File: config.mk
export PLATFORM = asap7
export DESIGN_NAME = mpi_rx_rendezvous
export DESIGN_NICKNAME = d
export VERILOG_FILES = /design/src/rtl/mpi_pkg.sv /design/src/rtl/mpi_hdr_match.sv /design/src/rtl/mpi_rx_rendezvous.sv
export SDC_FILE = /design/constraint.sdc
export NUM_CORES = 1
export LEC_CHECK = 0
export ABC_AREA = 1
export ABC_CLOCK_PERIOD_IN_PS = 510
export BUFFER_PORTS_ARGS = -buffer_cell BUFx3_ASAP7_75t_R
export CAP_MARGIN = 20
export CORE_UTILIZATION = 48
export CORNER = BC
export DETAILED_ROUTE_END_ITERATION = 10
export GPL_TIMING_DRIVEN = 1
export HOLD_SLACK_MARGIN = 6.0
export PLACE_DENSITY = 0.82
export SYNTH_ARGS = -nofsm -noshare
export SYNTH_HDL_FRONTEND = slang
export SYNTH_SLANG_ARGS = --single-unit
export TNS_END_PERCENT = 30
File: constraint.sdc
# times in ps, capacitances in fF
create_clock -name clk -period 510 [get_ports clk]
set_input_delay 51 -clock clk [delete_from_list [all_inputs] [get_ports clk]]
set_output_delay 51 -clock clk [all_outputs]
set_load 1 [all_outputs]
File: src/rtl/mpi_pkg.sv
// Shared definitions for the MPI rendezvous receive path: packet types,
// header layout and the receive FSM states.
package mpi_pkg;

  localparam logic [7:0] SYNC_ENV               = 8'd0;
  localparam logic [7:0] CLR2SND                = 8'd1;
  localparam logic [7:0] DATA                   = 8'd2;
  localparam logic [7:0] ASYNC_ENV              = 8'd3;
  localparam logic [7:0] RECV_ERROR             = 8'd4;
  localparam logic [7:0] DATA_TRANSMISSION_DONE = 8'd5;

  localparam logic [7:0] MPI_VERSION = 8'd1;

  // First beat of every frame; field order is MSB first.
  typedef struct packed {
    logic [7:0]  version;
    logic [7:0]  tag;
    logic [15:0] size;
    logic [7:0]  pkt_type;
    logic [7:0]  src_rank;
    logic [15:0] dst_rank;
  } mpi_hdr_t;

  typedef enum logic [2:0] {
    ST_IDLE,
    ST_WAIT_ENV,
    ST_DRAIN_ENV,
    ST_REPLY_CTS,
    ST_WAIT_DATA,
    ST_PAYLOAD,
    ST_REPLY_FIN,
    ST_DROP
  } state_t;

  function automatic logic [3:0] popcount8(input logic [7:0] v);
    logic [3:0] n;
    n = '0;
    for (int i = 0; i < 8; i++) n = n + 4'(v[i]);
    return n;
  endfunction

endpackage

File: src/rtl/mpi_hdr_match.sv
// Combinational header decode: compares a header beat against the expected
// packet type, our rank, the posted source rank and the protocol version.
module mpi_hdr_match
  import mpi_pkg::*;
(
  input  logic [63:0] hdr,
  input  logic [7:0]  exp_type,
  input  logic [15:0] local_rank,
  input  logic [7:0]  src,
  output logic        match,
  output logic [15:0] size
);

  mpi_hdr_t h;
  logic     unused_tag;

  assign h          = mpi_hdr_t'(hdr);
  assign unused_tag = ^h.tag;

  assign match = (h.pkt_type == exp_type)   &&
                 (h.dst_rank == local_rank) &&
                 (h.src_rank == src)        &&
                 (h.version  == MPI_VERSION);
  assign size  = h.size;

endmodule

File: src/rtl/mpi_rx_rendezvous.sv
// Receive side of the MPI rendezvous protocol: matches the sync envelope,
// requests CLR2SND, streams the payload to the kernel and requests DONE/ERROR.
module mpi_rx_rendezvous
  import mpi_pkg::*;
#(
  parameter int DROP_CNT_W  = 16,
  parameter int MAX_BYTES_W = 16
) (
  input  logic                  clk,
  input  logic                  aresetn,
  input  logic [15:0]           local_rank,
  input  logic                  recv_req_valid,
  output logic                  recv_req_ready,
  input  logic [7:0]            recv_req_src,
  input  logic [63:0]           s_axis_data,
  input  logic [7:0]            s_axis_keep,
  input  logic                  s_axis_last,
  input  logic                  s_axis_valid,
  output logic                  s_axis_ready,
  output logic [63:0]           m_axis_data,
  output logic [7:0]            m_axis_keep,
  output logic                  m_axis_last,
  output logic                  m_axis_valid,
  input  logic                  m_axis_ready,
  output logic                  reply_valid,
  input  logic                  reply_ready,
  output logic [7:0]            reply_type,
  output logic [15:0]           reply_dst_rank,
  output logic [15:0]           reply_size,
  output logic                  recv_done,
  output logic                  recv_error,
  output logic [DROP_CNT_W-1:0] drop_count
);

  state_t                 state_q, state_d, ret_q, ret_d;
  logic                   active_q;
  logic                   mid_frame_q;
  logic [7:0]             src_q;
  logic [MAX_BYTES_W-1:0] size_q, byte_cnt_q, cnt_sum;
  logic [MAX_BYTES_W:0]   cnt_wide;
  logic                   sat_q, sat_sum, fin_err;
  logic                   reply_valid_q;
  logic [7:0]             reply_type_q, reply_type_d;
  logic [15:0]            reply_size_q, reply_size_d;
  logic                   done_q, error_q;
  logic [DROP_CNT_W-1:0]  drop_cnt_q;

  logic        s_ready, beat, hdr_beat, hdr_ok;
  logic [15:0] hdr_size;
  logic [7:0]  exp_type;
  logic        src_load, size_load, cnt_clr, cnt_upd, drop_inc;
  logic        reply_load, reply_clr, fin_accept;

  assign exp_type = (state_q == ST_WAIT_DATA) ? DATA : SYNC_ENV;

  mpi_hdr_match u_hdr_match (
    .hdr       (s_axis_data),
    .exp_type  (exp_type),
    .local_rank(local_rank),
    .src       (src_q),
    .match     (hdr_ok),
    .size      (hdr_size)
  );

  // active_q keeps both ready outputs low in the first cycle out of reset.
  always_comb begin
    // NOTE: the default branch gives s_ready a value in every state, so no latch is inferred.
    unique case (state_q)
      ST_IDLE, ST_WAIT_ENV, ST_DRAIN_ENV, ST_WAIT_DATA, ST_DROP: s_ready = active_q;
      ST_PAYLOAD: s_ready = m_axis_ready;
      default:    s_ready = 1'b0;
    endcase
  end

  assign beat     = s_axis_valid && s_ready;
  assign hdr_beat = beat && !mid_frame_q;

  // Byte counter sticks at all-ones; any overflow forces an error reply.
  assign cnt_wide = {1'b0, byte_cnt_q} + (MAX_BYTES_W+1)'(popcount8(s_axis_keep));
  assign cnt_sum  = cnt_wide[MAX_BYTES_W] ? '1 : cnt_wide[MAX_BYTES_W-1:0];
  assign sat_sum  = sat_q || cnt_wide[MAX_BYTES_W];
  assign fin_err  = sat_sum || (cnt_sum != size_q);

  always_comb begin
    state_d      = state_q;
    ret_d        = ret_q;
    src_load     = 1'b0;
    size_load    = 1'b0;
    cnt_clr      = 1'b0;
    cnt_upd      = 1'b0;
    drop_inc     = 1'b0;
    reply_load   = 1'b0;
    reply_clr    = 1'b0;
    fin_accept   = 1'b0;
    reply_type_d = reply_type_q;
    reply_size_d = reply_size_q;

    unique case (state_q)
      ST_IDLE: begin
        if (hdr_beat) drop_inc = 1'b1;
        if (recv_req_valid && active_q) begin
          src_load = 1'b1;
          // A frame still open after this cycle must be flushed before matching.
          if (beat ? !s_axis_last : mid_frame_q) begin
            state_d = ST_DROP;
            ret_d   = ST_WAIT_ENV;
          end else begin
            state_d = ST_WAIT_ENV;
          end
        end
      end

      ST_WAIT_ENV: begin
        if (hdr_beat) begin
          if (hdr_ok) begin
            size_load = 1'b1;
            if (s_axis_last) begin
              state_d      = ST_REPLY_CTS;
              reply_load   = 1'b1;
              reply_type_d = CLR2SND;
              reply_size_d = hdr_size;
            end else begin
              state_d = ST_DRAIN_ENV;
            end
          end else begin
            drop_inc = 1'b1;
            if (!s_axis_last) begin
              state_d = ST_DROP;
              ret_d   = ST_WAIT_ENV;
            end
          end
        end
      end

      ST_DRAIN_ENV: begin
        if (beat && s_axis_last) begin
          state_d      = ST_REPLY_CTS;
          reply_load   = 1'b1;
          reply_type_d = CLR2SND;
          reply_size_d = 16'(size_q);
        end
      end

      ST_REPLY_CTS: begin
        if (reply_valid_q && reply_ready) begin
          reply_clr = 1'b1;
          state_d   = ST_WAIT_DATA;
        end
      end

      ST_WAIT_DATA: begin
        if (hdr_beat) begin
          if (hdr_ok) begin
            size_load = 1'b1;
            cnt_clr   = 1'b1;
            if (s_axis_last) begin
              state_d      = ST_REPLY_FIN;
              reply_load   = 1'b1;
              reply_type_d = (hdr_size == 16'd0) ? DATA_TRANSMISSION_DONE : RECV_ERROR;
              reply_size_d = 16'd0;
            end else begin
              state_d = ST_PAYLOAD;
            end
          end else begin
            drop_inc = 1'b1;
            if (!s_axis_last) begin
              state_d = ST_DROP;
              ret_d   = ST_WAIT_DATA;
            end
          end
        end
      end

      ST_PAYLOAD: begin
        if (beat) begin
          cnt_upd = 1'b1;
          if (s_axis_last) begin
            state_d      = ST_REPLY_FIN;
            reply_load   = 1'b1;
            reply_type_d = fin_err ? RECV_ERROR : DATA_TRANSMISSION_DONE;
            reply_size_d = 16'd0;
          end
        end
      end

      ST_REPLY_FIN: begin
        if (reply_valid_q && reply_ready) begin
          reply_clr  = 1'b1;
          fin_accept = 1'b1;
          state_d    = ST_IDLE;
        end
      end

      ST_DROP: begin
        if (beat && s_axis_last) state_d = ret_q;
      end

      default: state_d = ST_IDLE;
    endcase
  end

  // NOTE: state registers use non-blocking assignments so every flop samples pre-edge values.
  always_ff @(posedge clk or negedge aresetn) begin
    if (!aresetn) begin
      state_q     <= ST_IDLE;
      ret_q       <= ST_IDLE;
      active_q    <= 1'b0;
      mid_frame_q <= 1'b0;
    end else begin
      state_q  <= state_d;
      ret_q    <= ret_d;
      active_q <= 1'b1;
      if (beat) mid_frame_q <= !s_axis_last;
    end
  end

  always_ff @(posedge clk or negedge aresetn) begin
    if (!aresetn) begin
      src_q      <= '0;
      size_q     <= '0;
      byte_cnt_q <= '0;
      sat_q      <= 1'b0;
    end else begin
      if (src_load)  src_q  <= recv_req_src;
      if (size_load) size_q <= MAX_BYTES_W'(hdr_size);
      if (cnt_clr) begin
        byte_cnt_q <= '0;
        sat_q      <= 1'b0;
      end else if (cnt_upd) begin
        byte_cnt_q <= cnt_sum;
        sat_q      <= sat_sum;
      end
    end
  end

  // Reply fields only change on load, so they hold while stalled by reply_ready.
  always_ff @(posedge clk or negedge aresetn) begin
    if (!aresetn) begin
      reply_valid_q <= 1'b0;
      reply_type_q  <= '0;
      reply_size_q  <= '0;
      done_q        <= 1'b0;
      error_q       <= 1'b0;
    end else begin
      if (reply_load) begin
        reply_valid_q <= 1'b1;
        reply_type_q  <= reply_type_d;
        reply_size_q  <= reply_size_d;
      end else if (reply_clr) begin
        reply_valid_q <= 1'b0;
      end
      done_q  <= fin_accept;
      error_q <= fin_accept && (reply_type_q == RECV_ERROR);
    end
  end

  always_ff @(posedge clk or negedge aresetn) begin
    if (!aresetn) begin
      drop_cnt_q <= '0;
    end else if (drop_inc && (drop_cnt_q != '1)) begin
      drop_cnt_q <= drop_cnt_q + DROP_CNT_W'(1);
    end
  end

  assign recv_req_ready = active_q && (state_q == ST_IDLE);
  assign s_axis_ready   = s_ready;

  assign m_axis_valid = (state_q == ST_PAYLOAD) && s_axis_valid;
  assign m_axis_data  = s_axis_data;
  assign m_axis_keep  = s_axis_keep;
  assign m_axis_last  = s_axis_last;

  assign reply_valid    = reply_valid_q;
  assign reply_type     = reply_type_q;
  assign reply_size     = reply_size_q;
  assign reply_dst_rank = {8'd0, src_q};

  assign recv_done  = done_q;
  assign recv_error = error_q;
  assign drop_count = drop_cnt_q;

endmodule
== Word level (Yosys, flattened, before mapping) ==
Index checks and enable logic that the tools add are counted.

* Bits in registers: 92
* Input bits: 103
* Output and inout bits: 135
* Logic and storage cells: 161

* Add/sub/neg operators: 9
* Eq/ne operators: 32
* Mux-type cells: 77
* Reduce and logical (&&, ||, !) cells: 29

{| class="wikitable"
|+ Operator list
! operator !! count
|-
| 16-bit 2-to-1 mux || 11
|-
| 8-bit 2-to-1 mux || 9
|-
| 16-bit one-hot mux with 4 select lines || 1
|-
| 3-bit 2-to-1 mux || 21
|-
| 2-bit inequality test (second input constant) || 18
|-
| 8-bit one-hot mux with 4 select lines || 1
|-
| 1-bit 2-to-1 mux || 27
|-
| 9-bit AND reduction || 3
|-
| 3-bit one-hot mux with 8 select lines || 1
|-
| 16-bit by 4-bit adder with 17-bit output || 1
|-
| 16-bit by 1-bit adder with 16-bit output (second input constant) || 1
|-
| 4-bit by 1-bit adder with 4-bit output || 4
|-
| 16-bit == test || 1
|-
| 16-bit zero test || 1
|-
| 16-bit inequality test || 1
|-
| 16-bit inequality test (second input constant) || 1
|-
| 3-bit == test (second input constant) || 4
|-
| 1-bit logical AND || 12
|-
| 11-bit AND reduction || 1
|-
| 3-bit one-hot mux with 3 select lines || 1
|-
| 8-bit by 1-bit == test with 1-bit output (second input constant) || 1
|-
| 8-bit by 2-bit == test with 1-bit output || 1
|-
| 8-bit by 3-bit == test with 1-bit output (second input constant) || 1
|-
| 8-bit == test || 1
|-
| other kinds (16) || 23
|}

== Depth between registers and ports, before layout ==
Gate-level depths: netlist of the first run.

* Word-level depth: 15
* Depth in mapped cells: 20
* Depth with buffers taken out: 20

== By module ==
From an unflattened synthesis of the first run, not the netlist that was laid out.

* Cell total of the unflattened synthesis: 831
* Area, all modules: 98.663 um^2

{| class="wikitable"
|+ Modules (own cells, without submodules)
! module !! instances !! cells each !! area an instance (um^2) !! seq. area each (um^2)
|-
| mpi_rx_rendezvous || 1 || 703 || 86.795 || 32.222
|-
| mpi_hdr_match || 1 || 128 || 11.868 || 0.000
|}

== Least setup slack after synthesis of the first run ==
No wires, ideal clock.

* Kind: input to register
* Start point: input port s_axis_keep[1]
* End point: register reply_type_q[0] (netlist: reply_type[0])
* Setup time: 14.9 ps
* Arrival: 499.4 ps
* Data required time: 495.1 ps
* Setup slack: -4.3 ps
* Stages: 19
* Path buffers: 0
* Cell sequence: INVx1 > FAx1 > FAx1 > INVx1 > FAx1 > INVx1 > FAx1 > FAx1 > NAND3x1 > OAI21x1 > NAND3x2 > OAI21x1 > NAND2x1 > NAND2x1 > AOI21x1 > NAND2x1 > NOR2x1 > NAND2x1 > AOI21x1

* Longest elaborated chain between the ends: 15
* Elaborated cells on any way between the ends: 16
* Those cells by class: 8 x add/sub; 1 x eq/ne; 5 x mux; 2 x reduce/logical

{| class="wikitable"
|+ Ends and longest elaborated chain
! what !! line !! RTL
|-
| from (decl) || mpi_rx_rendezvous.sv:16 || <nowiki>input logic [7:0] s_axis_keep,</nowiki>
|-
| 1-bit by 1-bit adder with 2-bit output * || mpi_pkg.sv:38 || <nowiki>for (int i = 0; i < 8; i++) n = n + 4'(v[i]);</nowiki>
|-
| 2-bit by 1-bit adder with 3-bit output * || mpi_pkg.sv:38 ||
|-
| 3-bit by 1-bit adder with 4-bit output * || mpi_pkg.sv:38 ||
|-
| 4-bit by 1-bit adder with 4-bit output * (4 in a row) || mpi_pkg.sv:38 ||
|-
| 16-bit by 4-bit adder with 17-bit output * || mpi_rx_rendezvous.sv:79 || <nowiki>assign cnt_wide = {1'b0, byte_cnt_q} + (MAX_BYTES_W+1)'(popcount8(s_axis_keep));</nowiki>
|-
| 16-bit 2-to-1 mux || mpi_rx_rendezvous.sv:80 || <nowiki>assign cnt_sum = cnt_wide[MAX_BYTES_W] ? '1 : cnt_wide[MAX_BYTES_W-1:0];</nowiki>
|-
| 16-bit inequality test || mpi_rx_rendezvous.sv:82 || <nowiki>assign fin_err = sat_sum || (cnt_sum != size_q);</nowiki>
|-
| 1-bit logical OR * || mpi_rx_rendezvous.sv:82 ||
|-
| 1-bit 2-to-1 mux * || mpi_rx_rendezvous.sv:180 || <nowiki>reply_type_d = fin_err ? RECV_ERROR : DATA_TRANSMISSION_DONE;</nowiki>
|-
| 8-bit 2-to-1 mux * || mpi_rx_rendezvous.sv:177 || <nowiki>if (s_axis_last) begin</nowiki>
|-
| 8-bit 2-to-1 mux * || mpi_rx_rendezvous.sv:175 || <nowiki>if (beat) begin</nowiki>
|-
| 8-bit one-hot mux with 4 select lines * || mpi_rx_rendezvous.sv:98 || <nowiki>unique case (state_q)</nowiki>
|-
| to (signal assigned) || mpi_rx_rendezvous.sv:247 || <nowiki>reply_type_q <= reply_type_d;</nowiki>
|-
| to (decl) || mpi_rx_rendezvous.sv:43 || <nowiki>logic [7:0] reply_type_q, reply_type_d;</nowiki>
|}

Mark *: on every way between the ends. The rest lies on a longest branch, timed or not. The select of a mux whose other input is x is not followed.
A chain may end at the register's enable or synchronous reset.

== Worst setup path in the final report of the first run ==
Ends and elaborated chain as after synthesis.

==> impl_metrics.prom, run 1 <==
# TYPE chip_impl_metric gauge
chip_impl_metric{name="max_stage_delay",unit="ps"} 77
chip_impl_metric{name="reg2regPathDepth",unit=""} 18
chip_impl_metric{name="via_to_cell_ratio",unit=""} 6.617
chip_impl_info{name="netlist.top_cell.by_area",value="DFFASRHQNx1_ASAP7_75t_R"} 1
chip_impl_metric{name="initialDrtViolationCount",unit=""} 219
chip_impl_metric{name="switchingPower",unit="uW"} 536.7
chip_impl_info{name="grt_setup_unrepaired",value="false"} 1
chip_impl_metric{name="syn_area",unit="um^2"} 94.48
chip_impl_info{name="cp_slowest_cell",value="FAx1_ASAP7_75t_R"} 1
chip_impl_metric{name="max_clock_freq",unit="GHz"} 2.075
chip_impl_metric{name="cts-buffers-inserted",unit=""} 9
chip_impl_metric{name="post_cts_resized",unit=""} 0
chip_impl_metric{name="cts_sinks",unit=""} 85
chip_impl_metric{name="fp.dieArea",unit="um^2"} 256.9
chip_impl_info{name="status",value="finished, final reports clean"} 1
chip_impl_metric{name="place.detailed.hpwl",unit="mm"} 1.726
chip_impl_metric{name="globalRouteOverflowTotal",unit=""} 0
chip_impl_metric{name="detail_route.wirelength",unit="mm"} 2.055
chip_impl_info{name="synth.area.top_cells",value="DFFASRHQNx1_ASAP7_75t_R 34%, BUFx2_ASAP7_75t_R 7.7%, INVx1_ASAP7_75t_R 5.6%, NAND2x1_ASAP7_75t_R 5.3%, NOR2x1_ASAP7_75t_R 5.0%"} 1
chip_impl_metric{name="relSlewSlack",unit="%"} 61.34
chip_impl_info{name="crit_path_frequent_cell",value="FAx1_ASAP7_75t_R"} 1
chip_impl_metric{name="hold_buffers",unit=""} 0
chip_impl_metric{name="post_dp_cell_area",unit="um^2"} 112.7
chip_impl_metric{name="p_seq_share",unit="%"} 29.4
chip_impl_metric{name="ir_worst_vdd",unit="V"} 0.003128
chip_impl_metric{name="drc_errors",unit=""} 0
chip_impl_metric{name="design_area",unit="um^2"} 114.9
chip_impl_metric{name="chipWidth",unit="um"} 16.03
chip_impl_metric{name="area_growth",unit="%"} 21.62
chip_impl_metric{name="grt_max_degree",unit=""} 49
chip_impl_info{name="critical_path.reg2reg.startpoint",value="byte_cnt_q[0]$_DFFE_PN0P_"} 1
chip_impl_metric{name="postSynthRegisterBits",unit=""} 85
chip_impl_metric{name="nNetsFinal",unit=""} 1083
chip_impl_metric{name="power_report.internal_total",unit="uW"} 705.0
chip_impl_metric{name="min_period_over_period",unit="%"} 94.50
chip_impl_metric{name="clkTransAtPathRegs",unit="ps"} 23
chip_impl_info{name="setup.worst_path.start_class",value="primary input"} 1
chip_impl_info{name="ys_dominant_reg_cell",value="DFFASRHQNx1_ASAP7_75t_R"} 1
chip_impl_info{name="synth.cells.most_frequent",value="121 x INVx1_ASAP7_75t_R, 100 x BUFx2_ASAP7_75t_R, 85 x DFFASRHQNx1_ASAP7_75t_R"} 1
chip_impl_metric{name="gp_routability_congestion",unit=""} 0.6060
chip_impl_info{name="crit_path_end_kind",value="register"} 1
chip_impl_info{name="worstPathCellList",value="BUFx3 -> INVx1 -> FAx1 -> FAx1 -> INVx1 -> FAx1 -> INVx1 -> FAx1 -> FAx1 -> NAND3x1 -> OAI21x1 -> BUFx3 -> NAND3x1 -> XOR2x2 -> OAI21x1 -> AOI21x1 -> NAND2x2 -> NOR2x1 -> NAND2x1 -> AOI21x1"} 1
chip_impl_metric{name="data_arrival_time_at_the_worst_slack_endpoint",unit="ps"} 518
chip_impl_metric{name="drt-wirelength-per-cell",unit="um"} 1.899
chip_impl_metric{name="post_route_cells_drive_above_1_share",unit="%"} 35.20
chip_impl_metric{name="clkPwrFrac",unit="%"} 12.5
chip_impl_metric{name="maxCapViolations",unit=""} 0
chip_impl_metric{name="netlist-cell-type-count",unit=""} 44
chip_impl_metric{name="groute.usage.overall",unit="%"} 9.818
chip_impl_metric{name="worst_hold_path.num_cells",unit=""} 2
chip_impl_metric{name="syn-instance-count",unit=""} 759
chip_impl_info{name="post-synth-top-count-cell",value="INVx1_ASAP7_75t_R"} 1
chip_impl_metric{name="drt_pass1_iterations",unit=""} 6
chip_impl_metric{name="yosysWarningCount",unit=""} 1
chip_impl_metric{name="synthesis.area_per_instance",unit="um^2"} 0.1245
chip_impl_metric{name="worst-endpoint-required",unit="ps"} 546
chip_impl_metric{name="antenna_violating_nets_post_route",unit=""} 0
chip_impl_metric{name="fin_clk_skew",unit="ps"} 4.213
chip_impl_metric{name="design.portCount",unit=""} 238
chip_impl_metric{name="regToRegSetupSlack",unit="ps"} 71
chip_impl_metric{name="report.final.setup_viol",unit=""} 0
chip_impl_metric{name="worst-path-max-fanout",unit=""} 5
chip_impl_metric{name="seq_area_frac_synth",unit="%"} 34.10
chip_impl_metric{name="power.static_leakage",unit="nW"} 64.86
chip_impl_metric{name="fp.dieH",unit="um"} 16.03
chip_impl_info{name="cts_tree",value="done"} 1
chip_impl_metric{name="clkLatencyLatePin",unit="ps"} 51
chip_impl_metric{name="postLayoutSetupSlackWorst",unit="ps"} 28.04
chip_impl_info{name="holdCritPathClass",value="in2reg"} 1
chip_impl_metric{name="grt_first_pass_wirelength",unit="mm"} 3.292
chip_impl_info{name="cts.root.buffer_cell",value="BUFx4_ASAP7_75t_R"} 1
chip_impl_info{name="cp-endpoint",value="reply_type[0]$_DFFE_PN0P_"} 1
chip_impl_metric{name="report.final.hold_viol_count",unit=""} 0
chip_impl_metric{name="dr_total_vias",unit=""} 7160
chip_impl_metric{name="number_of_max_slew_violations_in_the_final_report",unit=""} 0
chip_impl_metric{name="row_count",unit=""} 51
chip_impl_metric{name="layout.filler_cells",unit=""} 1047
chip_impl_metric{name="htree_num_levels",unit=""} 3
chip_impl_metric{name="portion_of_synthesized_cell_area_occupied_by_the_leading_cell_type",unit="%"} 34.10
chip_impl_metric{name="diodes",unit=""} 0
chip_impl_metric{name="vias_in_the_first_global_route",unit=""} 6902
chip_impl_metric{name="timing.final.crit_period",unit="ps"} 482.0
chip_impl_info{name="worstReg2RegEnd",value="reply_type[0]$_DFFE_PN0P_"} 1
chip_impl_metric{name="placeableCoreArea",unit="um^2"} 192.6
chip_impl_metric{name="max_slew.worst_pin.slew",unit="ps"} 123.7
chip_impl_metric{name="place.port_buffers",unit=""} 207
chip_impl_info{name="critical_path_launch_point",value="s_axis_keep[1]"} 1
chip_impl_metric{name="power_density",unit="nW/um^2"} 10810
chip_impl_metric{name="cts-root-to-sink-buffers",unit=""} 2
chip_impl_metric{name="sw_frac_of_total",unit="%"} 43.22
chip_impl_info{name="timing.setup.critical_path_class",value="in2reg"} 1
chip_impl_metric{name="postCtsSetupRepairBufs",unit=""} 0
chip_impl_metric{name="power_frac_comb",unit="%"} 58.1
chip_impl_metric{name="initial_utilization",unit="%"} 49.06
chip_impl_metric{name="async_reset_ff_share",unit="%"} 100.0
chip_impl_metric{name="pre_cts_slack",unit="ps"} -24.76
[critical path: cells and delay by family]
kind                     cells  cell delay [ps]
AND/OR/NAND/NOR              5               63
adder cells (fa/ha/maj)      5              244
AO/OA/AOI/OAI                4               54
XOR/XNOR                     1               30
buffers and inverters        5               72
[metal layers]
layer	track usage (%)	vias up	routed length, um
M1	-	2680	-
M2	20.70	3779	690
M3	18.91	555	962
M4	5.081	138	287
M5	3.532	8	112
M6	0.1468	0	2
M7	0	-	0
[power by group through the flow]
stage | clock [mW] | combinational [mW] | sequential [mW]
5_1_grt | 0.166 | 0.755 | 0.370
3_3_place_gp | 0 | 0.717 | 0.372
3_5_place_dp | 0 | 0.722 | 0.372
4_1_cts | 0.156 | 0.724 | 0.366
6_report | 0.155 | 0.721 | 0.365
2_1_floorplan | 0 | 0.589 | 0.351
[worst min-delay path by stage]
stage	from	endpoint	slack [ps]
detailed placement	sat_q$_DFFE_PN0P_	sat_q$_DFFE_PN0P_	37
floorplan	aresetn	active_q$_DFF_PN0_	34
global route	recv_req_src[2]	src_q[2]$_DFFE_PN0P_	7
global placement	byte_cnt_q[0]$_DFFE_PN0P_	byte_cnt_q[0]$_DFFE_PN0P_	37
CTS	recv_req_src[5]	src_q[5]$_DFFE_PN0P_	9
finish	recv_req_src[5]	src_q[5]$_DFFE_PN0P_	10
[state kept, by name, indices dropped and copies added (netlist names)]
signal,flops
recv_done,1
active_q,1
sat_q,1
mid_frame_q,1
src_q,8
byte_cnt_q,16
drop_count,16
ret_q,2
size_q,16
state_q,3
recv_error,1
reply_size,16
reply_type,2
reply_valid,1
[cell families (layout without fill, tap and decap cells)]
| logic type | Yosys count | in the layout | share of synthesized area (%) |
|---|---|---|---|
| DFF | 85 | 85 | 34.10 |
| adders and majority gates | 5 | 5 | 1.080 |
| and+or+nand+nor | 241 | 241 | 25.54 |
| buffers and inverters | 235 | 358 | 14.58 |
| xor gates and xnor gates | 43 | 43 | 7.377 |
| AOI/OAI and AO/OA | 148 | 148 | 17.22 |
| other | 2 | 100 | 0.09259 |
[through the flow]
stage | hold slack, ps | util [%] | instances | setup TNS, ps | power, mW
after floorplan | 34.10 | - | 857 | -4.336 | 0.9403
after global placement | 37.43 | 58.34 | 1065 | -16.08 | 1.089
after detailed placement | 37.18 | 58.51 | 1066 | -24.76 | 1.094
after CTS | 9.301 | 59.66 | 1082 | 0 | 1.246
after global routing | 6.731 | 59.66 | 1082 | 0 | 1.291
final | 9.864 | 59.66 | 1082 | 0 | 1.242
[layout make-up]
| cell class | instances | area [um^2] | share of cell area, % |
|---|---|---|---|
| multi-input combinational | 437 | 48.39 | 42.11 |
| sequential | 85 | 32.22 | 28.04 |
| timing repair buffer | 213 | 18.92 | 16.47 |
| inverter | 129 | 5.788 | 5.037 |
| tie | 100 | 4.374 | 3.807 |
| tap | 102 | 2.974 | 2.589 |
| clock inverter | 7 | 1.312 | 1.142 |
| clock buffer | 9 | 0.9185 | 0.7994 |
[cells in the final DEF, fill, tap and decap left out, types with 9 or more instances in the layout]
cell and instances:
XNOR2x2_ASAP7_75t_R 12, AOI21x1_ASAP7_75t_R 24, AND3x1_ASAP7_75t_R 45, BUFx4_ASAP7_75t_R 9, DFFASRHQNx1_ASAP7_75t_R 85, NAND2x1_ASAP7_75t_R 57, BUFx3_ASAP7_75t_R 211, TIEHIx1_ASAP7_75t_R 86
INVx1_ASAP7_75t_R 121, AO21x1_ASAP7_75t_R 39, XOR2x2_ASAP7_75t_R 26, OAI21x1_ASAP7_75t_R 24, TIELOx1_ASAP7_75t_R 14, AND2x2_ASAP7_75t_R 21, OA21x2_ASAP7_75t_R 25, NOR2x1_ASAP7_75t_R 54
AO32x1_ASAP7_75t_R 16, OR4x1_ASAP7_75t_R 20
Note: power is estimated with default switching activity, not from simulation.
==> inputs of run 2 (changes only) <==
--- a/config.mk
+++ b/config.mk
@@ -9,6 +9,7 @@
 export ABC_CLOCK_PERIOD_IN_PS = 510
 export BUFFER_PORTS_ARGS = -buffer_cell BUFx3_ASAP7_75t_R
 export CAP_MARGIN = 20
+export CORE_ASPECT_RATIO = 2
 export CORE_UTILIZATION = 48
 export CORNER = BC
 export DETAILED_ROUTE_END_ITERATION = 10
==> run 2 against run 1 <==
Net effect: first-iteration DRC count down 41%; combinational power up 2%; hold slack better by 1.2 ps; clock power up 4%; via count down 0.57%; power up 2.2%; count of clock-buffer cells in the layout up 2; non-clock buffer count up 7; core utilization up 0.24 points; worst setup slack worse by 8.8 ps.
==> impl_metrics.prom, run 2 (synthesis results as in run 1) <==
# TYPE chip_impl_metric gauge
chip_impl_metric{name="max_slew.worst_pin.slew",unit="ps"} 104.0
chip_impl_info{name="critical_path.reg2reg.startpoint",value="byte_cnt_q[0]$_DFFE_PN0P_"} 1
chip_impl_metric{name="grtUsagem2",unit="%"} 18.07
chip_impl_metric{name="report.final.setup_viol",unit=""} 0
chip_impl_info{name="crit_path_end_kind",value="register"} 1
chip_impl_metric{name="layout.filler_cells",unit=""} 1049
chip_impl_info{name="worstHoldStart",value="recv_req_src[5]"} 1
chip_impl_info{name="status",value="finished, final reports clean"} 1
chip_impl_metric{name="regToRegSetupSlack",unit="ps"} 65
chip_impl_metric{name="cts_sinks",unit=""} 85
chip_impl_metric{name="timing.final.crit_period",unit="ps"} 490.8
chip_impl_info{name="worstReg2RegEnd",value="reply_type[0]$_DFFE_PN0P_"} 1
chip_impl_metric{name="clkTransAtPathRegs",unit="ps"} 20
chip_impl_metric{name="grt_max_degree",unit=""} 54
chip_impl_metric{name="fin_clk_skew",unit="ps"} 4.067
chip_impl_metric{name="vias_in_the_first_global_route",unit=""} 7209
chip_impl_metric{name="report.final.hold_viol_count",unit=""} 0
chip_impl_metric{name="via_to_cell_ratio",unit=""} 6.283
chip_impl_metric{name="fp.dieH",unit="um"} 21.84
chip_impl_metric{name="gp_routability_congestion",unit=""} 0.5539
chip_impl_metric{name="dr_total_vias",unit=""} 7119
chip_impl_metric{name="drt_pass1_iterations",unit=""} 4
chip_impl_info{name="layout.cells.most_common",value="BUFx3_ASAP7_75t_R"} 1
chip_impl_metric{name="placeableCoreArea",unit="um^2"} 194.8
chip_impl_metric{name="clkLatencyLatePin",unit="ps"} 51
chip_impl_metric{name="grt_first_pass_wirelength",unit="mm"} 3.541
chip_impl_metric{name="design.portCount",unit=""} 238
chip_impl_metric{name="ir_worst_vdd",unit="V"} 0.003698
chip_impl_info{name="grt_setup_unrepaired",value="false"} 1
chip_impl_metric{name="power_frac_comb",unit="%"} 58.2
chip_impl_metric{name="finalPower",unit="mW"} 1.269
chip_impl_metric{name="maxCapViolations",unit=""} 0
chip_impl_metric{name="number_of_max_slew_violations_in_the_final_report",unit=""} 0
chip_impl_metric{name="design_area",unit="um^2"} 116.7
chip_impl_metric{name="area_growth",unit="%"} 23.50
chip_impl_metric{name="place.port_buffers",unit=""} 207
chip_impl_metric{name="cts-buffers-inserted",unit=""} 9
chip_impl_metric{name="data_arrival_time_at_the_worst_slack_endpoint",unit="ps"} 526
chip_impl_metric{name="post_cts_resized",unit=""} 0
chip_impl_metric{name="initialDrtViolationCount",unit=""} 130
chip_impl_metric{name="diodes",unit=""} 0
chip_impl_metric{name="worst_hold_path.num_cells",unit=""} 2
chip_impl_metric{name="groute.usage.overall",unit="%"} 10.80
chip_impl_info{name="cts_tree",value="done"} 1
chip_impl_metric{name="place.detailed.hpwl",unit="mm"} 1.947
chip_impl_info{name="hold_end",value="src_q[5]$_DFFE_PN0P_"} 1
chip_impl_metric{name="relSlewSlack",unit="%"} 67.52
chip_impl_metric{name="post_route_cells_drive_above_1_share",unit="%"} 35.66
chip_impl_metric{name="initial_utilization",unit="%"} 48.51
chip_impl_info{name="holdCritPathClass",value="in2reg"} 1
chip_impl_info{name="setup.worst_path.start_class",value="primary input"} 1
chip_impl_metric{name="worst-path-max-fanout",unit=""} 9
chip_impl_metric{name="switchingPower",unit="uW"} 545.3
chip_impl_metric{name="power_report.internal_total",unit="uW"} 723.5
chip_impl_metric{name="grt_use_m4",unit="%"} 4.018
chip_impl_metric{name="fp.dieArea",unit="um^2"} 260.3
chip_impl_metric{name="htree_num_levels",unit=""} 3
chip_impl_info{name="cts.root.buffer_cell",value="BUFx4_ASAP7_75t_R"} 1
chip_impl_info{name="top_library_cells_by_usage_in_the_layout_fill_and_taps_aside",value="217 x BUFx3_ASAP7_75t_R, 121 x INVx1_ASAP7_75t_R, 86 x TIEHIx1_ASAP7_75t_R"} 1
chip_impl_metric{name="min_period_over_period",unit="%"} 96.23
chip_impl_metric{name="chipWidth",unit="um"} 11.92
chip_impl_metric{name="worst-endpoint-required",unit="ps"} 545
chip_impl_metric{name="max_clock_freq",unit="GHz"} 2.038
chip_impl_metric{name="row_count",unit=""} 73
chip_impl_metric{name="globalRouteOverflowTotal",unit=""} 0
chip_impl_metric{name="reg2regPathDepth",unit=""} 19
chip_impl_info{name="critical_path_launch_point",value="s_axis_keep[1]"} 1
chip_impl_metric{name="cts-root-to-sink-buffers",unit=""} 2
chip_impl_metric{name="drt-wirelength-per-cell",unit="um"} 1.990
chip_impl_metric{name="post_dp_cell_area",unit="um^2"} 114.5
chip_impl_metric{name="postLayoutCoreUtil",unit="%"} 59.91
chip_impl_info{name="layer_carrying_the_most_global_route_usage",value="M3"} 1
chip_impl_metric{name="sw_frac_of_total",unit="%"} 42.97
chip_impl_metric{name="gr-usage-m3",unit="%"} 25.65
chip_impl_metric{name="detail_route.wirelength",unit="mm"} 2.255
chip_impl_metric{name="power.static_leakage",unit="nW"} 65.39
chip_impl_info{name="timing.setup.critical_path_class",value="in2reg"} 1
chip_impl_metric{name="antenna_violating_nets_post_route",unit=""} 0
chip_impl_metric{name="clkPwrFrac",unit="%"} 12.7
chip_impl_metric{name="drc_errors",unit=""} 0
chip_impl_metric{name="nNetsFinal",unit=""} 1090
chip_impl_metric{name="power_density",unit="nW/um^2"} 10870
chip_impl_metric{name="p_seq_share",unit="%"} 29.1
run 2: cell types whose count changed in the layout (fill, tap and decap cells not counted), moves of 2 or more:
cell                      previous run  this run
BUFx2_ASAP7_75t_R                    0         2
BUFx3_ASAP7_75t_R                  211       217
CKINVDCx6p67_ASAP7_75t_R             2         0
INVx3_ASAP7_75t_R                    6         3
run 2: worst max path at each step:
| stage | to |
|---|---|
| finish | reply_type[0]$_DFFE_PN0P_ |
| global route | reply_type[0]$_DFFE_PN0P_ |
| CTS | reply_type[0]$_DFFE_PN0P_ |
| detailed placement | reply_type[0]$_DFFE_PN0P_ |
| global placement | reply_type[0]$_DFFE_PN0P_ |
| floorplan | reply_type[0]$_DFFE_PN0P_ |
run 2: stage by stage:
step           setup TNS (ps)  setup WS (ps)  hold slack (ps)  cells
2_1_floorplan          -4.336         -4.336            34.10    857
3_3_place_gp           -18.55         -18.55            38.61   1115
3_5_place_dp           -27.69         -27.69            39.26   1116
4_1_cts                     0          22.17            6.439   1132
5_1_grt                     0          2.852            7.906   1133
6_report                    0          19.21            11.02   1133
run 2: cell type report:
type / count / area, um^2 / area share [%]
Sequential cell: 85 / 32.22 / 27.61
Clock inverter: 5 / 0.9040 / 0.7747
Inverter: 129 / 5.788 / 4.961
Tie cell: 100 / 4.374 / 3.749
Timing Repair Buffer: 220 / 19.52 / 16.73
Tap cell: 146 / 4.257 / 3.649
Multi-Input combinational cell: 437 / 48.39 / 41.47
Clock buffer: 11 / 1.225 / 1.050
run 2: power by group through the flow:
| stage | Combinational [mW] | Clock (mW) | Sequential, mW |
|---|---|---|---|
| finish | 0.738 | 0.161 | 0.369 |
| floorplan | 0.589 | 0 | 0.351 |
| global route | 0.769 | 0.171 | 0.373 |
| CTS | 0.738 | 0.163 | 0.370 |
| detailed placement | 0.736 | 0 | 0.376 |
| global placement | 0.730 | 0 | 0.376 |
run 2: layer usage:
metal | vias to the layer above | wire length (um)
M6 | 0 | 0
M1 | 2695 | -
M5 | 2 | 128
M7 | - | 0
M4 | 163 | 228
M3 | 489 | 1287
M2 | 3770 | 609
run 2: critical path, stage by stage:
cell and delay [ps]:
BUFx3_ASAP7_75t_R 10, INVx1_ASAP7_75t_R 9, FAx1_ASAP7_75t_R 79, FAx1_ASAP7_75t_R 61, INVx1_ASAP7_75t_R 14, FAx1_ASAP7_75t_R 47, INVx1_ASAP7_75t_R 12, FAx1_ASAP7_75t_R 32
FAx1_ASAP7_75t_R 35, NAND3x1_ASAP7_75t_R 23, OAI21x1_ASAP7_75t_R 10, BUFx6f_ASAP7_75t_R 19, NAND3x2_ASAP7_75t_R 29, OAI21x1_ASAP7_75t_R 22, NAND2x1_ASAP7_75t_R 13, NAND2x1_ASAP7_75t_R 9
AOI21x1_ASAP7_75t_R 11, NAND2x1_ASAP7_75t_R 8, NOR2x1_ASAP7_75t_R 9, NAND2x1_ASAP7_75t_R 8, AOI21x1_ASAP7_75t_R 9
run 2: repair_timing:
action | CTS | global route
hold buffers | 0 | 1
setup buffers | 0 | 0
hold endpoints to repair | 0 | 5
==> inputs of run 3 (changes only) <==
--- a/config.mk
+++ b/config.mk
@@ -16,6 +16,7 @@
 export GPL_TIMING_DRIVEN = 1
 export HOLD_SLACK_MARGIN = 6.0
 export PLACE_DENSITY = 0.82
+export REMOVE_ABC_BUFFERS = 1
 export SYNTH_ARGS = -nofsm -noshare
 export SYNTH_HDL_FRONTEND = slang
 export SYNTH_SLANG_ARGS = --single-unit
==> run 3 against run 2 <==
Net effect: count of clock-buffer cells in the layout shrank 2; sequential power about the same; critical path type unchanged; critical path depth rose by 1; via count increased by 0.80%; design area is 0.13% higher; global-route usage fell by 0.071 points; wire length grew 1.1%; hold slack lost 1.8 ps; largest power group unchanged; critical endpoint unchanged.
==> impl_metrics.prom, run 3 (synthesis results as in run 1) <==
# TYPE chip_impl_metric gauge
chip_impl_metric{name="antenna_violating_nets_post_route",unit=""} 0
chip_impl_metric{name="initialDrtViolationCount",unit=""} 84
chip_impl_metric{name="initial_utilization",unit="%"} 48.51
chip_impl_metric{name="data_arrival_time_at_the_worst_slack_endpoint",unit="ps"} 520
chip_impl_metric{name="cts_sinks",unit=""} 85
chip_impl_metric{name="worst_hold_path.num_cells",unit=""} 2
chip_impl_metric{name="drt-wirelength-per-cell",unit="um"} 2.016
chip_impl_metric{name="drc_errors",unit=""} 0
chip_impl_metric{name="drt_pass1_iterations",unit=""} 4
chip_impl_metric{name="diodes",unit=""} 0
chip_impl_metric{name="area_of_the_multi_input_gates",unit="um^2"} 48.39
chip_impl_metric{name="report.final.setup_viol",unit=""} 0
chip_impl_metric{name="seq_area",unit="um^2"} 32.22
chip_impl_metric{name="timing.final.crit_period",unit="ps"} 481.0
chip_impl_metric{name="cts-buffers-inserted",unit=""} 9
chip_impl_metric{name="post_cts_resized",unit=""} 0
chip_impl_info{name="layout.cells.most_common",value="BUFx3_ASAP7_75t_R"} 1
chip_impl_metric{name="post_route_cells_drive_above_1_share",unit="%"} 35.53
chip_impl_metric{name="cts-root-to-sink-buffers",unit=""} 2
chip_impl_metric{name="number_of_max_slew_violations_in_the_final_report",unit=""} 0
chip_impl_metric{name="place.port_buffers",unit=""} 207
chip_impl_metric{name="finalPower",unit="mW"} 1.272
chip_impl_metric{name="regToRegSetupSlack",unit="ps"} 74
chip_impl_metric{name="postCtsSetupRepairBufs",unit=""} 0
chip_impl_metric{name="place.detailed.hpwl",unit="mm"} 1.935
chip_impl_info{name="critical_path.reg2reg.startpoint",value="byte_cnt_q[0]$_DFFE_PN0P_"} 1
chip_impl_metric{name="maxCapViolations",unit=""} 0
chip_impl_metric{name="worst-endpoint-required",unit="ps"} 549
chip_impl_metric{name="dr_total_vias",unit=""} 7176
chip_impl_metric{name="min_period_over_period",unit="%"} 94.32
chip_impl_metric{name="fp.dieArea",unit="um^2"} 260.3
chip_impl_info{name="holdCritPathClass",value="in2reg"} 1
chip_impl_metric{name="design_area",unit="um^2"} 116.8
chip_impl_metric{name="clkLatencyLatePin",unit="ps"} 52
chip_impl_metric{name="ir_worst_vdd",unit="V"} 0.004057
chip_impl_metric{name="hold_buffers",unit=""} 1
chip_impl_info{name="worstReg2RegEnd",value="reply_type[0]$_DFFE_PN0P_"} 1
chip_impl_metric{name="gp_routability_congestion",unit=""} 0.5677
chip_impl_info{name="worstHoldStart",value="recv_req_src[1]"} 1
chip_impl_metric{name="htree_num_levels",unit=""} 3
chip_impl_info{name="crit_path_end_kind",value="register"} 1
chip_impl_info{name="timing.setup.critical_path_class",value="in2reg"} 1
chip_impl_metric{name="fp.dieH",unit="um"} 21.84
chip_impl_metric{name="detail_route.wirelength",unit="mm"} 2.280
chip_impl_metric{name="globalRouteOverflowTotal",unit=""} 0
chip_impl_metric{name="area_growth",unit="%"} 23.66
chip_impl_metric{name="placeableCoreArea",unit="um^2"} 194.8
chip_impl_metric{name="max_clock_freq",unit="GHz"} 2.079
chip_impl_info{name="top_library_cells_by_usage_in_the_layout_fill_and_taps_aside",value="210 x BUFx3_ASAP7_75t_R, 121 x INVx1_ASAP7_75t_R, 86 x TIEHIx1_ASAP7_75t_R"} 1
chip_impl_info{name="cts_tree",value="done"} 1
chip_impl_metric{name="report.final.hold_viol_count",unit=""} 0
chip_impl_metric{name="row_count",unit=""} 73
chip_impl_metric{name="post_dp_cell_area",unit="um^2"} 113.9
chip_impl_metric{name="reg2regPathDepth",unit=""} 20
chip_impl_info{name="hold_end",value="src_q[1]$_DFFE_PN0P_"} 1
chip_impl_metric{name="chipWidth",unit="um"} 11.92
chip_impl_metric{name="nNetsFinal",unit=""} 1088
chip_impl_metric{name="clkTransAtPathRegs",unit="ps"} 22
chip_impl_info{name="cts.root.buffer_cell",value="BUFx4_ASAP7_75t_R"} 1
chip_impl_metric{name="power_density",unit="nW/um^2"} 10890
chip_impl_metric{name="power.static_leakage",unit="nW"} 65.16
chip_impl_metric{name="max_slew.worst_pin.slew",unit="ps"} 112.9
chip_impl_metric{name="layout.filler_cells",unit=""} 1027
chip_impl_metric{name="vias_in_the_first_global_route",unit=""} 7079
chip_impl_metric{name="worst-path-max-fanout",unit=""} 6
chip_impl_metric{name="via_to_cell_ratio",unit=""} 6.345
chip_impl_info{name="setup.worst_path.start_class",value="primary input"} 1
chip_impl_metric{name="relSlewSlack",unit="%"} 64.72
chip_impl_metric{name="fin_clk_skew",unit="ps"} 4.050
chip_impl_metric{name="design.portCount",unit=""} 238
chip_impl_info{name="grt_setup_unrepaired",value="false"} 1
chip_impl_metric{name="groute.usage.overall",unit="%"} 10.72
chip_impl_metric{name="grt_max_degree",unit=""} 60
chip_impl_info{name="status",value="finished, final reports clean"} 1
chip_impl_metric{name="grt_first_pass_wirelength",unit="mm"} 3.487
-- run 3: changes by cell type in the layout (fill, tap and decap cells not counted) --
cell,change
INVx3_ASAP7_75t_R,-1
INVx5_ASAP7_75t_R,+1
BUFx3_ASAP7_75t_R,-7
CKINVDCx5p33_ASAP7_75t_R,-1
CKINVDCx8_ASAP7_75t_R,+2
BUFx12_ASAP7_75t_R,-1
BUFx2_ASAP7_75t_R,+4
CKINVDCx6p67_ASAP7_75t_R,+1
-- run 3: area by class of cell --
class                      instances  share of cell area, %
multi-input combinational        437                  41.42
sequential                        85                  27.58
timing repair buffer             218                  16.50
inverter                         129                  4.954
tie                              100                  3.744
tap                              146                  3.644
clock inverter                     7                  1.373
clock buffer                       9                 0.7862
-- run 3: worst max-delay path by stage --
stage | from | endpoint | slack, ps | cells after the start
finish | s_axis_keep[1] | reply_type[0]$_DFFE_PN0P_ | 29 | 22
floorplan | s_axis_keep[1] | reply_type[0]$_DFFE_PN0P_ | -5 | 19
global placement | s_axis_keep[1] | reply_type[0]$_DFFE_PN0P_ | -16 | 22
detailed placement | s_axis_keep[1] | reply_type[0]$_DFFE_PN0P_ | -26 | 22
global route | s_axis_keep[1] | reply_type[0]$_DFFE_PN0P_ | 12 | 22
CTS | s_axis_keep[1] | reply_type[0]$_DFFE_PN0P_ | 28 | 22
-- run 3: through the flow --
step / setup TNS (ps) / hold slack (ps) / utilization, % / instances / setup WS (ps)
floorplan: -4.568 / 34.10 / - / 751 / -4.568
global placement: -16.28 / 36.76 / 58.30 / 1108 / -16.28
detailed placement: -26.19 / 38.12 / 58.46 / 1109 / -26.19
CTS: 0 / 6.184 / 59.79 / 1126 / 28.03
global route: 0 / 6.131 / 59.98 / 1131 / 11.80
finish: 0 / 9.224 / 59.98 / 1131 / 28.98
-- run 3: critical path, stage by stage --
cell and delay, ps:
BUFx3_ASAP7_75t_R 10, INVx1_ASAP7_75t_R 9, FAx1_ASAP7_75t_R 79, FAx1_ASAP7_75t_R 61
INVx1_ASAP7_75t_R 14, FAx1_ASAP7_75t_R 46, INVx1_ASAP7_75t_R 12, FAx1_ASAP7_75t_R 31
FAx1_ASAP7_75t_R 30, BUFx3_ASAP7_75t_R 22, INVx1_ASAP7_75t_R 7, NOR2x1_ASAP7_75t_R 9
AOI21x1_ASAP7_75t_R 12, NOR2x1_ASAP7_75t_R 23, AO21x1_ASAP7_75t_R 29, NAND2x1_ASAP7_75t_R 13
OAI21x1_ASAP7_75t_R 11, NOR2x1_ASAP7_75t_R 12, NAND2x2_ASAP7_75t_R 7, NOR2x1_ASAP7_75t_R 9
NAND2x1_ASAP7_75t_R 8, AOI21x1_ASAP7_75t_R 9
-- run 3: routing by layer --
metal / wire, um / GRT usage [%]
M2: 637 / 18.25
M3: 1312 / 25.38
M4: 213 / 3.924
M5: 113 / 3.758
M6: 3 / 0.2539
M7: 0 / 0
-- run 3: report_power, final --
group	switching (mW)	internal [mW]	leakage [nW]
sequential	0.0741	0.294	9.51
combinational	0.377	0.358	54.3
clock	0.112	0.0568	1.40
